<file path="config.mk">
export PLATFORM = ihp-sg13g2
export DESIGN_NAME = button_event_ctrl
export DESIGN_NICKNAME = d
export VERILOG_FILES = /design/src/rtl/alarm_pkg.sv /design/src/rtl/lowest_first_enc.sv /design/src/rtl/button_event_ctrl.sv
export SDC_FILE = /design/constraint.sdc
export NUM_CORES = 1
export LEC_CHECK = 0
export BUFFER_PORTS_ARGS = -buffer_cell sg13g2_buf_2
export CAP_MARGIN = 25
export CORE_MARGIN = 18
export CORE_UTILIZATION = 30
export CTS_CLUSTER_SIZE = 4
export DETAILED_ROUTE_END_ITERATION = 16
export PLACE_DENSITY = 0.54
export SLEW_MARGIN = 40
export SYNTH_ARGS = -nofsm -noshare
export SYNTH_HDL_FRONTEND = slang
export SYNTH_SLANG_ARGS = --single-unit
</file>
<file path="constraint.sdc">
create_clock -name clk -period 1.75 [get_ports clk]
set_clock_uncertainty 0.2 [all_clocks]
set_input_delay 0.175 -clock clk [delete_from_list [all_inputs] [get_ports clk]]
set_output_delay 0.175 -clock clk [all_outputs]
set_load 0.005 [all_outputs]
</file>
<file path="src/rtl/alarm_pkg.sv">
// Shared types and constants for the alarm-clock front-panel logic.
package alarm_pkg;

  typedef enum logic [1:0] {
    BTN_IDLE,
    BTN_HELD,
    BTN_REPEAT
  } btn_state_t;

  localparam int unsigned CLK_FREQ_HZ = 38_000_000;

  function automatic int unsigned max_u(input int unsigned a, input int unsigned b);
    return (a > b) ? a : b;
  endfunction

endpackage

</file>
<file path="src/rtl/lowest_first_enc.sv">
// Combinational lowest-set-bit encoder used to pick which pressed button is granted.
module lowest_first_enc #(
  parameter int unsigned NBTN = 4
) (
  input  logic [NBTN-1:0]         req,
  output logic                    valid,
  output logic [$clog2(NBTN)-1:0] idx
);

  localparam int unsigned IW = $clog2(NBTN);

  // Scan from the top down so the lowest set bit is the last one written.
  always_comb begin
    valid = 1'b0;
    idx   = '0;
    for (int unsigned i = NBTN; i > 0; i--) begin
      if (req[i-1]) begin
        valid = 1'b1;
        idx   = IW'(i - 1);
      end
    end
  end

endmodule

</file>
<file path="src/rtl/button_event_ctrl.sv">
// Grants one debounced button at a time and emits single-cycle press, long,
// auto-repeat and release pulses for the owning button.
module button_event_ctrl
  import alarm_pkg::*;
#(
  parameter int unsigned NBTN          = 4,
  parameter int unsigned LONG_CYCLES   = CLK_FREQ_HZ,
  parameter int unsigned REPEAT_CYCLES = CLK_FREQ_HZ / 5
) (
  input  logic                    clk,
  input  logic                    reset,
  input  logic [NBTN-1:0]         btn_db,
  output logic [NBTN-1:0]         press_pulse,
  output logic [NBTN-1:0]         long_pulse,
  output logic [NBTN-1:0]         repeat_pulse,
  output logic [NBTN-1:0]         release_pulse,
  output logic [$clog2(NBTN)-1:0] held_idx,
  output logic                    busy
);

  localparam int unsigned IW = $clog2(NBTN);
  localparam int unsigned CW = $clog2(max_u(LONG_CYCLES, REPEAT_CYCLES));
  localparam logic [CW-1:0] LONG_LAST = CW'(LONG_CYCLES - 1);
  localparam logic [CW-1:0] REP_LAST  = CW'(REPEAT_CYCLES - 1);

  btn_state_t      state_q, state_d;
  logic [CW-1:0]   cnt_q, cnt_d;
  logic [IW-1:0]   idx_q, idx_d;
  logic [NBTN-1:0] btn_prev_q, btn_prev_d;
  logic [NBTN-1:0] press_q, press_d;
  logic [NBTN-1:0] long_q, long_d;
  logic [NBTN-1:0] rep_q, rep_d;
  logic [NBTN-1:0] rel_q, rel_d;
  logic            busy_q, busy_d;

  logic [NBTN-1:0] rise;
  logic            grant_valid;
  logic [IW-1:0]   grant_idx;

  assign rise = btn_db & ~btn_prev_q;

  lowest_first_enc #(.NBTN(NBTN)) u_grant_enc (
    .req   (rise),
    .valid (grant_valid),
    .idx   (grant_idx)
  );

  always_comb begin
    state_d    = state_q;
    cnt_d      = cnt_q;
    idx_d      = idx_q;
    btn_prev_d = btn_db;
    press_d    = '0;
    long_d     = '0;
    rep_d      = '0;
    rel_d      = '0;

    unique case (state_q)
      BTN_IDLE: begin
        if (grant_valid) begin
          press_d[grant_idx] = 1'b1;
          idx_d              = grant_idx;
          cnt_d              = '0;
          state_d            = BTN_HELD;
        end
      end
      BTN_HELD, BTN_REPEAT: begin
        if (!btn_db[idx_q]) begin
          rel_d[idx_q] = 1'b1;
          cnt_d        = '0;
          // A fresh rise on the release edge is handed off without passing through idle.
          if (grant_valid) begin
            press_d[grant_idx] = 1'b1;
            idx_d              = grant_idx;
            state_d            = BTN_HELD;
          end else begin
            idx_d   = '0;
            state_d = BTN_IDLE;
          end
        end else if (state_q == BTN_HELD && cnt_q == LONG_LAST) begin
          long_d[idx_q] = 1'b1;
          cnt_d         = '0;
          state_d       = BTN_REPEAT;
        end else if (state_q == BTN_REPEAT && cnt_q == REP_LAST) begin
          rep_d[idx_q] = 1'b1;
          cnt_d        = '0;
        end else begin
          cnt_d = cnt_q + CW'(1);
        end
      end
      default: state_d = BTN_IDLE;
    endcase

    busy_d = (state_d != BTN_IDLE);
  end

  always_ff @(posedge clk or negedge reset) begin
    if (!reset) begin
      state_q    <= BTN_IDLE;
      cnt_q      <= '0;
      idx_q      <= '0;
      btn_prev_q <= '1;
      press_q    <= '0;
      long_q     <= '0;
      rep_q      <= '0;
      rel_q      <= '0;
      busy_q     <= 1'b0;
    end else begin
      state_q    <= state_d;
      cnt_q      <= cnt_d;
      idx_q      <= idx_d;
      btn_prev_q <= btn_prev_d;
      press_q    <= press_d;
      long_q     <= long_d;
      rep_q      <= rep_d;
      rel_q      <= rel_d;
      busy_q     <= busy_d;
    end
  end

  assign press_pulse   = press_q;
  assign long_pulse    = long_q;
  assign repeat_pulse  = rep_q;
  assign release_pulse = rel_q;
  assign held_idx      = idx_q;
  assign busy          = busy_q;

endmodule

</file>
==> results.tsv, run 1 <==
metric	value	unit
H-tree Lvls	3	
Mean Syn Cell Area	17.0	µm²
hold path startpoint	btn_prev_q[2]	
Peak VDD IR	6.81	mV
Metal4 wire len	81	µm
final wirelength	8210	µm
top_reg_cell synth	dfrbpq_1	
fin. max-slew vios	0	
Worst Max-Slew Pin Slew	0.290	ns
fraction of layout cells with a size suffix above 1	12.2	%
initial antenna violation count	0	
crit path max fanout	8	
pin count of the biggest net entering global routing	9	
vias per cell	6.15	
CTS tree	done	
CP startpoint	btn_db[2]	
clock latency on the worst-skew pair	0.24	ns
post-synthesis sequential area ratio	54.3	%
1st-iter DRT viols	83	
syn nets	276	
die area	25600	µm²
Worst Hold Class	register to register	
reg2reg start	cnt_q[2]	
CTS max path bufs	2	
setup TNS	0	ns
Initial Util	30.8	%
commonest non-fill, non-tap cell in the layout	dfrbpq_1	
DR WL/cell	24.4	µm
total CTS buffers	9	
Mapped Cells	270	
Die Span Y	160	µm
CP required	1.67	ns
final-stage net count	339	
first-pass GRT wire length	13400	µm
DRC Markers	0	
Final Cycle Share	93.7	%
PostCTS Resize Cnt	0	
CP Capture Type	register	
Yosys Warn Count	1	
crit path launch type	input port	
Crit path arrival time	1.56	ns
power per cell area	542	nW/µm²
diode count	0	
clk root buf	buf_4	
Port Buf Inserts	24	
Yosys reg bits	51	
Post-CTS Setup Inserts	0	
normalized max-slew margin	88.5	%
global router's overall resource usage	4.59	%
Site Rows	32	
Sequential Area	2500	µm²
Die Width	160	µm
Max-Cap Viols	0	
vias in the first global route	2107	
first-pass iteration count of the detailed router	4	
final setup fails	0	
synthesized cell area	4600	µm²
clock sinks	51	
unrepaired setup endpoints after global routing	no	
status	complete, no violations	
WL Metal3	4020	µm
area of the multi-input gates	1910	µm²
Final Instance Area	5200	µm²
placed instance area	4960	µm²
Overflow after GRT	0	
remaining antenna violation count	0	
core area	14900	µm²
IO Count	25	
final critical-path required period	1.64	ns
leakage	625	nW
detailed placement HPWL	6180	µm
commonest non-fill, non-tap cells in the layout	dfrbpq_1 (51), buf_1 (28), buf_2 (27), nand2_1 (25), nor2_1 (25)	
Hold Vio Cnt, Final	0	
Fillers	974	
DRT Metal2 WL	4110	µm
fmax	610	MHz
max-fanout violation count	0	
n_taps	0	
synth unique cells	31	
routed vias	2066	
area grow syn2layout	12.9	%
CTS clk-pin slew, worst paths	0.05	ns
GP Congestion	0.488	
CP Class	input port to register	
## state kept, by name (all words and copies together) (netlist names)
signal and flops:
cnt_q 26, btn_prev_q 4, long_pulse 4, press_pulse 4, release_pulse 4, repeat_pulse 4, held_idx 2, state_q 2
busy 1
## routing by layer
layer / track usage, % / share of wire (%)
Metal2: 10.7 / 50
Metal4: 0 / 0.99
Metal5: 0 / 0
Metal3: 7.94 / 49
## logic make-up after synthesis
family	count (synthesis)	synth area share, %
AO/OA/AOI/OAI	48	10.6
XOR/XNOR	4	1.26
buffers and inverters	26	4.34
flip-flops	51	54.3
multiplexers	3	1.62
AND/OR/NAND/NOR	138	27.9
## critical path, stage by stage
cell           delay (ns)
dlygate4sd3_1        0.35
buf_2                0.10
mux4_1               0.27
and2_1               0.16
o21ai_1              0.08
buf_1                0.16
nor4_1               0.16
a21o_1               0.11
## path summary, 6_finish.rpt
path / to / slack (ns) / depth (start not counted)
min in group asynchronous: cnt_q[17] / 0.32 / 2
max in group asynchronous: press_pulse[3] / 0.56 / 4
setup reg to reg: cnt_q[14] / 0.13 / 7
hold / removal: press_pulse[2] / 0.11 / 2
setup / recovery: cnt_q[14] / 0.11 / 8
hold reg to reg: press_pulse[2] / 0.11 / 2
## synthesized netlist by cell type (3+ instances only)
library cell	number	area [µm²]
a22oi_1	6	65.1
inv_1	17	92.5
buf_1	3	21.8
dfrbpq_1	51	2500
buf_4	3	43.5
a21o_1	10	127
and4_1	5	72.6
nor2_1	25	181
nor4_1	9	98.0
nand2b_1	6	54.4
nand3_1	20	181
or2_1	5	45.4
nand4_1	8	87.1
nand2_1	25	181
nand3b_1	4	50.8
a21oi_1	8	72.6
o21ai_1	23	209
xor2_1	4	58.1
and2_1	10	90.7
nor3_1	9	81.6
nor2b_1	3	27.2
and3_1	3	38.1
## area by class of cell
class / count / share of cell area, %
inverter: 17 / 1.78
multi-input combinational: 193 / 36.6
clock buffer: 9 / 2.51
sequential: 51 / 48.1
timing repair buffer: 61 / 10.5
clock inverter: 5 / 0.524
## repair_timing
| action | CTS | global route |
|---|---|---|
| endpoints found under the setup margin | 0 | 5 |
| hold buffers | 5 | 0 |
| endpoints found under the hold margin | 19 | 0 |
## where the power goes
part           total, mW  internal (mW)  switching (mW)
Sequential          1.75           1.70          0.0495
Clock              0.471          0.199           0.272
Combinational      0.599          0.241           0.359
Total               2.82           2.14           0.680
## stage by stage
step	hold WS [ns]	total power, mW	setup WS [ns]	utilization [%]	instances
finish	0.107	2.82	0.111	34.8	336
global route	0.127	2.96	0.000206	34.8	336
CTS	0.109	2.84	0.126	34.8	336
detailed placement	0.0936	2.37	0.138	33.2	317
global placement	0.0884	2.36	0.170	33.2	317
floorplan	0.0258	2.17	0.288	-	270
Power figures use the tool's default switching activity.
==> run 2: changes to the inputs <==
--- a/config.mk
+++ b/config.mk
@@ -7,12 +7,13 @@
 export LEC_CHECK = 0
 export BUFFER_PORTS_ARGS = -buffer_cell sg13g2_buf_2
 export CAP_MARGIN = 25
-export CORE_MARGIN = 18
+export CORE_MARGIN = 30
 export CORE_UTILIZATION = 30
 export CTS_CLUSTER_SIZE = 4
 export DETAILED_ROUTE_END_ITERATION = 16
-export PLACE_DENSITY = 0.54
+export PLACE_DENSITY = 0.53
 export SLEW_MARGIN = 40
 export SYNTH_ARGS = -nofsm -noshare
 export SYNTH_HDL_FRONTEND = slang
+export SYNTH_HIERARCHICAL = 1
 export SYNTH_SLANG_ARGS = --single-unit
==> results.tsv, run 2 <==
metric	value	unit	change
status	complete, no violations		
core area	16000	µm²	+7.1%
fin. max-slew vios	0		unchanged
R2R depth	7		unchanged
Initial Util	31.1	%	+0.21 points
die area	35600	µm²	+39%
Final Instance Area	5570	µm²	+7.1%
first-pass GRT wire length	15700	µm	+17%
Sequential Area	2500	µm²	unchanged
largest area contributor in the netlist	dfrbpq_1		
placed instance area	5330	µm²	+7.4%
total CTS buffers	9		unchanged
Yosys reg bits	51		unchanged
fin cells	381		+13%
post-synthesis sequential area ratio	50.3	%	-4.0 points
normalized max-slew margin	83.0	%	-5.5 points
DR WL/cell	26.7	µm	+9.2%
clock latency on the worst-skew pair	0.24	ns	about the same
max reg flops	26		unchanged
reg-to-reg setup timing slack	0.17	ns	+0.04 ns
synthesized cell area	4970	µm²	+7.9%
CTS max path bufs	2		unchanged
unrepaired setup endpoints after global routing	no		
IO Count	25		unchanged
leakage	668	nW	+6.9%
setup TNS	0	ns	unchanged
Port Buf Inserts	24		unchanged
DRC Markers	0		unchanged
detailed placement HPWL	7660	µm	+24%
vias in the first global route	2490		+18%
1st-iter DRT viols	88		+6.0%
crit path launch type	input port		
crit path max fanout	7		-1
Mapped Cells	312		+16%
Die Width	189	µm	+18%
final wirelength	10200	µm	+24%
CP max stage delay	0.37	ns	+0.02 ns
top_reg_cell synth	dfrbpq_1		
Overflow after GRT	0		unchanged
Peak VDD IR	4.38	mV	-36%
CP startpoint	btn_db[3]		
final critical-path required period	1.67	ns	+0.0350 ns
Die Span Y	189	µm	+18%
CP Capture Type	register		
fmax	597	MHz	-2.1%
diode count	0		unchanged
power per cell area	507	nW/µm²	-6.5%
area grow syn2layout	12.1	%	
Max-Cap Viols	0		unchanged
Crit path arrival time	1.60	ns	+0.04 ns
CTS clk-pin slew, worst paths	0.06	ns	about the same
Biggest register	cnt_q		
Yosys Warn Count	4		+3
first-pass iteration count of the detailed router	5		+1
Worst Hold Class	register to register		
crit path capture	cnt_q[10]		
synth unique cells	33		+6.5%
CP Class	input port to register		
clk root buf	buf_4		
CP cell instances	dlygate4sd3_1 > buf_2 > and2_1 > nor2_2 > nand3b_1 > nor3_1 > a21o_2 > buf_2 > nor4_1 > a22oi_1 > o21ai_1		
Top delay family on crit path	buffers and inverters		
Fillers	1059		+8.7%
Final Util	34.8	%	about the same
H-tree Lvls	3		unchanged
commonest non-fill, non-tap cells in the layout	dfrbpq_1 (51), buf_1 (37), nand3_1 (34), o21ai_1 (33), buf_2 (29)		
top-count cell post-synth	dfrbpq_1		
reg2reg start	cnt_q[5]		
Worst path most repeated cell	buf_2		
routed vias	2457		+19%
Worst Max-Slew Pin Slew	0.427	ns	+0.138 ns
post-synth top area share	50.3	%	-4.0 points
Synth area leaders	dfrbpq_1 (50%), nand3_1 (6.2%), o21ai_1 (6.0%)		
Final Cycle Share	95.7	%	+2.0 points
n_taps	0		unchanged
critical path buffer and inverter count	3		unchanged
max-fanout violation count	0		unchanged
synth cell count leaders	dfrbpq_1 (51), nand3_1 (34), o21ai_1 (33), nand2_1 (25), inv_1 (23)		
pin count of the biggest net entering global routing	9		unchanged
final setup fails	0		unchanged
Slowest-stage cell, CP	dlygate4sd3_1		
Mean Syn Cell Area	15.9	µm²	-6.6%
initial antenna violation count	0		unchanged
syn nets	318		+15%
vias per cell	6.45		+4.9%
Hold Vio Cnt, Final	0		unchanged
area of the multi-input gates	2150	µm²	+13%
Critical Path Stages	11		+3
commonest non-fill, non-tap cell in the layout	dfrbpq_1		
reg2reg end	cnt_q[23]		
clock sinks	51		unchanged
CP required	1.67	ns	about the same
global router's overall resource usage	3.84	%	-0.76 points
remaining antenna violation count	0		unchanged
CTS tree	done		
fraction of layout cells with a size suffix above 1	11.8	%	-0.39 points
GP Congestion	0.510		+4.5%
# placed instances	362		+14%
Site Rows	33		+3.1%
final-stage net count	384		+13%
## run 2: metrics by stage
| stage | hold slack, ns | worst slack [ns] | total power, mW |
|---|---|---|---|
| 2_1_floorplan | 0.0258 | 0.332 | 2.14 |
| 3_3_place_gp | 0.110 | 0.198 | 2.37 |
| 3_5_place_dp | 0.108 | 0.149 | 2.37 |
| 4_1_cts | 0.129 | 0.0311 | 2.85 |
| 5_1_grt | 0.156 | 0.0122 | 2.96 |
| 6_report | 0.131 | 0.0755 | 2.82 |
## run 2: metal layers
| layer | vias to the layer above | track usage [%] | routed length, µm |
|---|---|---|---|
| Metal4 | 0 | 0 | 213 |
| Metal1 | 1287 | - | - |
| Metal2 | 1123 | 9.03 | 5070 |
| Metal3 | 47 | 6.56 | 4880 |
| Metal5 | - | 0 | 0 |
## run 2: final cells by class
| cell class | instances | area share, % |
|---|---|---|
| Sequential cell | 51 | 44.9 |
| Multi-Input combinational cell | 221 | 38.6 |
| Timing Repair Buffer | 72 | 11.4 |
| Clock buffer | 9 | 2.35 |
| Inverter | 23 | 2.25 |
| Clock inverter | 5 | 0.489 |
## run 2: repair_timing
item,in CTS,in global routing
endpoints found under the setup margin,0,8
hold buffers,5,0
setup buffers,0,0
gates resized for setup,0,1
endpoints found under the hold margin,15,0
## run 2: worst register-to-register path: stages (launching register included)
cell      delay, ns
dfrbpq_1       0.25
nand4_1        0.13
buf_1          0.18
nor3_2         0.17
buf_1          0.15
and4_1         0.19
and3_1         0.13
a21o_1         0.07
## run 2: logic make-up (layout without fill, tap and decap cells)
family          count (synthesis)  in the layout  share of synthesized area [%]
flops                          51             51                           50.3
simple gates                  166            166                           31.8
xor+xnor                        1              1                          0.292
buf+inv                        40            109                           6.43
mux                             2              2                           1.13
compound gates                 52             52                           10.0
## run 2: worst min path at each step
stage,from,end,depth (start not counted)
floorplan,btn_db[0],btn_prev_q[0],1
global placement,btn_db[3],btn_prev_q[3],2
detailed placement,btn_db[3],btn_prev_q[3],2
CTS,cnt_q[6],cnt_q[6],1
global route,cnt_q[23],cnt_q[23],1
finish,cnt_q[6],cnt_q[6],1
## run 2: report_power, final
group	internal [mW]	switching, mW
registers	1.71	0.0433
logic	0.230	0.368
clock network	0.199	0.275
==> run 3: changes to the inputs <==
--- a/config.mk
+++ b/config.mk
@@ -5,13 +5,15 @@
 export SDC_FILE = /design/constraint.sdc
 export NUM_CORES = 1
 export LEC_CHECK = 0
+export ABC_AREA = 1
 export BUFFER_PORTS_ARGS = -buffer_cell sg13g2_buf_2
 export CAP_MARGIN = 25
-export CORE_MARGIN = 30
+export CORE_MARGIN = 25
 export CORE_UTILIZATION = 30
+export CTS_BUF_LIST = sg13g2_buf_2 sg13g2_buf_4 sg13g2_buf_8
 export CTS_CLUSTER_SIZE = 4
 export DETAILED_ROUTE_END_ITERATION = 16
-export PLACE_DENSITY = 0.53
+export PLACE_DENSITY = 0.54
 export SLEW_MARGIN = 40
 export SYNTH_ARGS = -nofsm -noshare
 export SYNTH_HDL_FRONTEND = slang
==> results.tsv, run 3 <==
metric	value	unit	change
pre-CTS setup slack	-0.0396	ns	-0.188 ns
Hold Vio Cnt, Final	0		unchanged
Yosys reg bits	51		unchanged
WHS Path Cells	5		+4
status	complete, no violations		
GP Congestion	0.508		-0.43%
Port Buf Inserts	24		unchanged
normalized max-slew margin	90.7	%	+7.8 points
R2R depth	12		+5
die area	29000	µm²	-18%
top-count cell post-synth	inv_1		
Max-Cap Viols	0		unchanged
max reg flops	26		unchanged
fraction of layout cells with a size suffix above 1	19.7	%	+7.9 points
vias in the first global route	2030		-18%
Peak VDD IR	8.17	mV	+87%
global router's overall resource usage	3.59	%	-0.25 points
CP max stage delay	0.21	ns	-0.16 ns
largest area contributor in the netlist	dfrbpq_1		
CP cell instances	nand2_1 > nor2_2 > nand2_2 > nor2_2 > nand3_1 > nor3_2 > nand2_2 > nor2_2 > nand3_1 > nor2_2 > nand3_1 > nor2b_1		
Biggest register	cnt_q		
Worst Hold Class	input port to register		
final critical-path required period	1.68	ns	+0.00918 ns
synth unique cells	22		-33%
leakage	572	nW	-14%
Die Span Y	170	µm	-9.7%
clk root buf	buf_4		
reg2reg start	cnt_q[10]		
crit path max fanout	4		-3
total CTS buffers	9		unchanged
Top delay family on crit path	simple AND/OR/NAND/NOR gates		
Mean Syn Cell Area	15.1	µm²	-5.4%
final setup fails	0		unchanged
Slowest-stage cell, CP	dfrbpq_2		
post-synthesis sequential area ratio	57.4	%	+7.1 points
Worst Max-Slew Pin Slew	0.232	ns	-0.195 ns
clock latency on the worst-skew pair	0.24	ns	about the same
H-tree Lvls	3		unchanged
first-pass GRT wire length	12000	µm	-23%
CP required	1.68	ns	about the same
fin. max-slew vios	0		unchanged
post-synth top area share	57.4	%	+7.1 points
final wirelength	7550	µm	-26%
fmax	594	MHz	-0.55%
CTS max path bufs	2		unchanged
unrepaired setup endpoints after global routing	yes		
critical path buffer and inverter count	0		-3
Crit path arrival time	1.61	ns	about the same
hold worst-path end	long_pulse[0]		
clock sinks	51		unchanged
first-pass iteration count of the detailed router	4		-1
synth cell count leaders	inv_1 (58), dfrbpq_1 (51), nor2_1 (51), nand2_1 (33), nor3_1 (24)		
diode count	0		unchanged
1st-iter DRT viols	63		-28%
Site Rows	31		-6.1%
min setup slack post-route	0.0663	ns	-0.00918 ns
IO Count	25		unchanged
initial antenna violation count	0		unchanged
core area	14000	µm²	-12%
remaining antenna violation count	0		unchanged
CTS clk-pin slew, worst paths	0.05	ns	about the same
DRC Markers	0		unchanged
top_reg_cell synth	dfrbpq_1		
Final Util	36.5	%	+1.7 points
area grow syn2layout	17.6	%	
vias per cell	5.54		-14%
Worst path most repeated cell	nor2_2		
commonest non-fill, non-tap cell in the layout	inv_1		
detailed placement HPWL	5680	µm	-26%
Die Width	170	µm	-9.7%
CP Class	register to register		
Synth area leaders	dfrbpq_1 (57%), nor2_1 (8.5%), inv_1 (7.3%)		
reg-to-reg setup timing slack	0.07	ns	-0.10 ns
routed vias	2001		-19%
reg2reg end	cnt_q[25]		
synthesized cell area	4350	µm²	-12%
Initial Util	31.1	%	about the same
Mapped Cells	289		-7.4%
DR WL/cell	20.9	µm	-22%
Yosys Warn Count	4		unchanged
CP Capture Type	register		
CTS tree	done		
pin count of the biggest net entering global routing	9		unchanged
commonest non-fill, non-tap cells in the layout	inv_1 (62), nor2_1 (46), dfrbpq_1 (42), nand2_1 (30), buf_1 (28)		
hold path startpoint	btn_db[0]		
final-stage net count	364		-5.2%
max-fanout violation count	0		unchanged
power per cell area	534	nW/µm²	+5.4%
n_taps	0		unchanged
Final Cycle Share	96.2	%	+0.52 points
Worst Hold Slack	0.0178	ns	-0.114 ns
Overflow after GRT	0		unchanged
syn nets	295		-7.2%
crit path launch type	register		
[run 3: report_power, final]
group,switching (mW),internal [mW]
Clock,0.261,0.198
Combinational,0.328,0.181
Sequential,0.0394,1.73
Total,0.628,2.10
[run 3: worst reg2reg max path, delay by kind of cell, from the launching register on]
kind / cells / stage delay [ns]
simple gates: 12 / 1.16
flops: 1 / 0.21
[run 3: how the worst max path moves through the flow]
stage | endpoint | cells past startpoint | start
2_1_floorplan | cnt_q[25] | 12 | cnt_q[5]
3_3_place_gp | cnt_q[10] | 8 | held_idx[1]
3_5_place_dp | cnt_q[10] | 8 | held_idx[1]
4_1_cts | cnt_q[10] | 8 | held_idx[1]
5_1_grt | cnt_q[25] | 12 | cnt_q[5]
6_report | cnt_q[25] | 12 | cnt_q[10]
[run 3: stage by stage]
stage	instance area [µm²]	total power [mW]	TNS [ns]	instances
2_1_floorplan	4350	2.04	0	289
3_3_place_gp	4730	2.27	-0.413	332
6_report	5120	2.73	0	361
4_1_cts	4970	2.73	0	351
3_5_place_dp	4730	2.27	-0.119	332
5_1_grt	5120	2.87	-0.124	361
[run 3: cell families (layout without fill, tap and decap cells)]
| kind of cell | count (synthesis) | in the layout | share of synthesized area [%] |
|---|---|---|---|
| compound gates | 25 | 25 | 5.38 |
| simple gates | 149 | 149 | 28.6 |
| xor+xnor | 2 | 2 | 0.667 |
| flops | 51 | 51 | 57.4 |
| buf+inv | 62 | 134 | 7.92 |
[run 3: cell type report]
type	count	area, µm²
Clock inverter	5	27.2
Fill cell	921	8890
Multi-Input combinational cell	176	1570
Sequential cell	51	2510
Clock buffer	9	131
Timing Repair Buffer	60	544
Inverter	60	332
[run 3: what timing repair did]
action	in CTS	in global routing
hold endpoints to repair	7	0
gates resized for setup	1	21
endpoints found under the setup margin	7	13
setup buffers	0	10
hold buffers	5	0
pin swaps	0	8
[run 3: layer usage]
layer	GRT usage (%)	routed length (µm)	up-vias	part of all wire, %
Metal3	6.15	3530	23	47
Metal5	0	0	-	0
Metal1	-	-	1084	-
Metal4	0	107	0	1.4
Metal2	8.43	3910	894	52
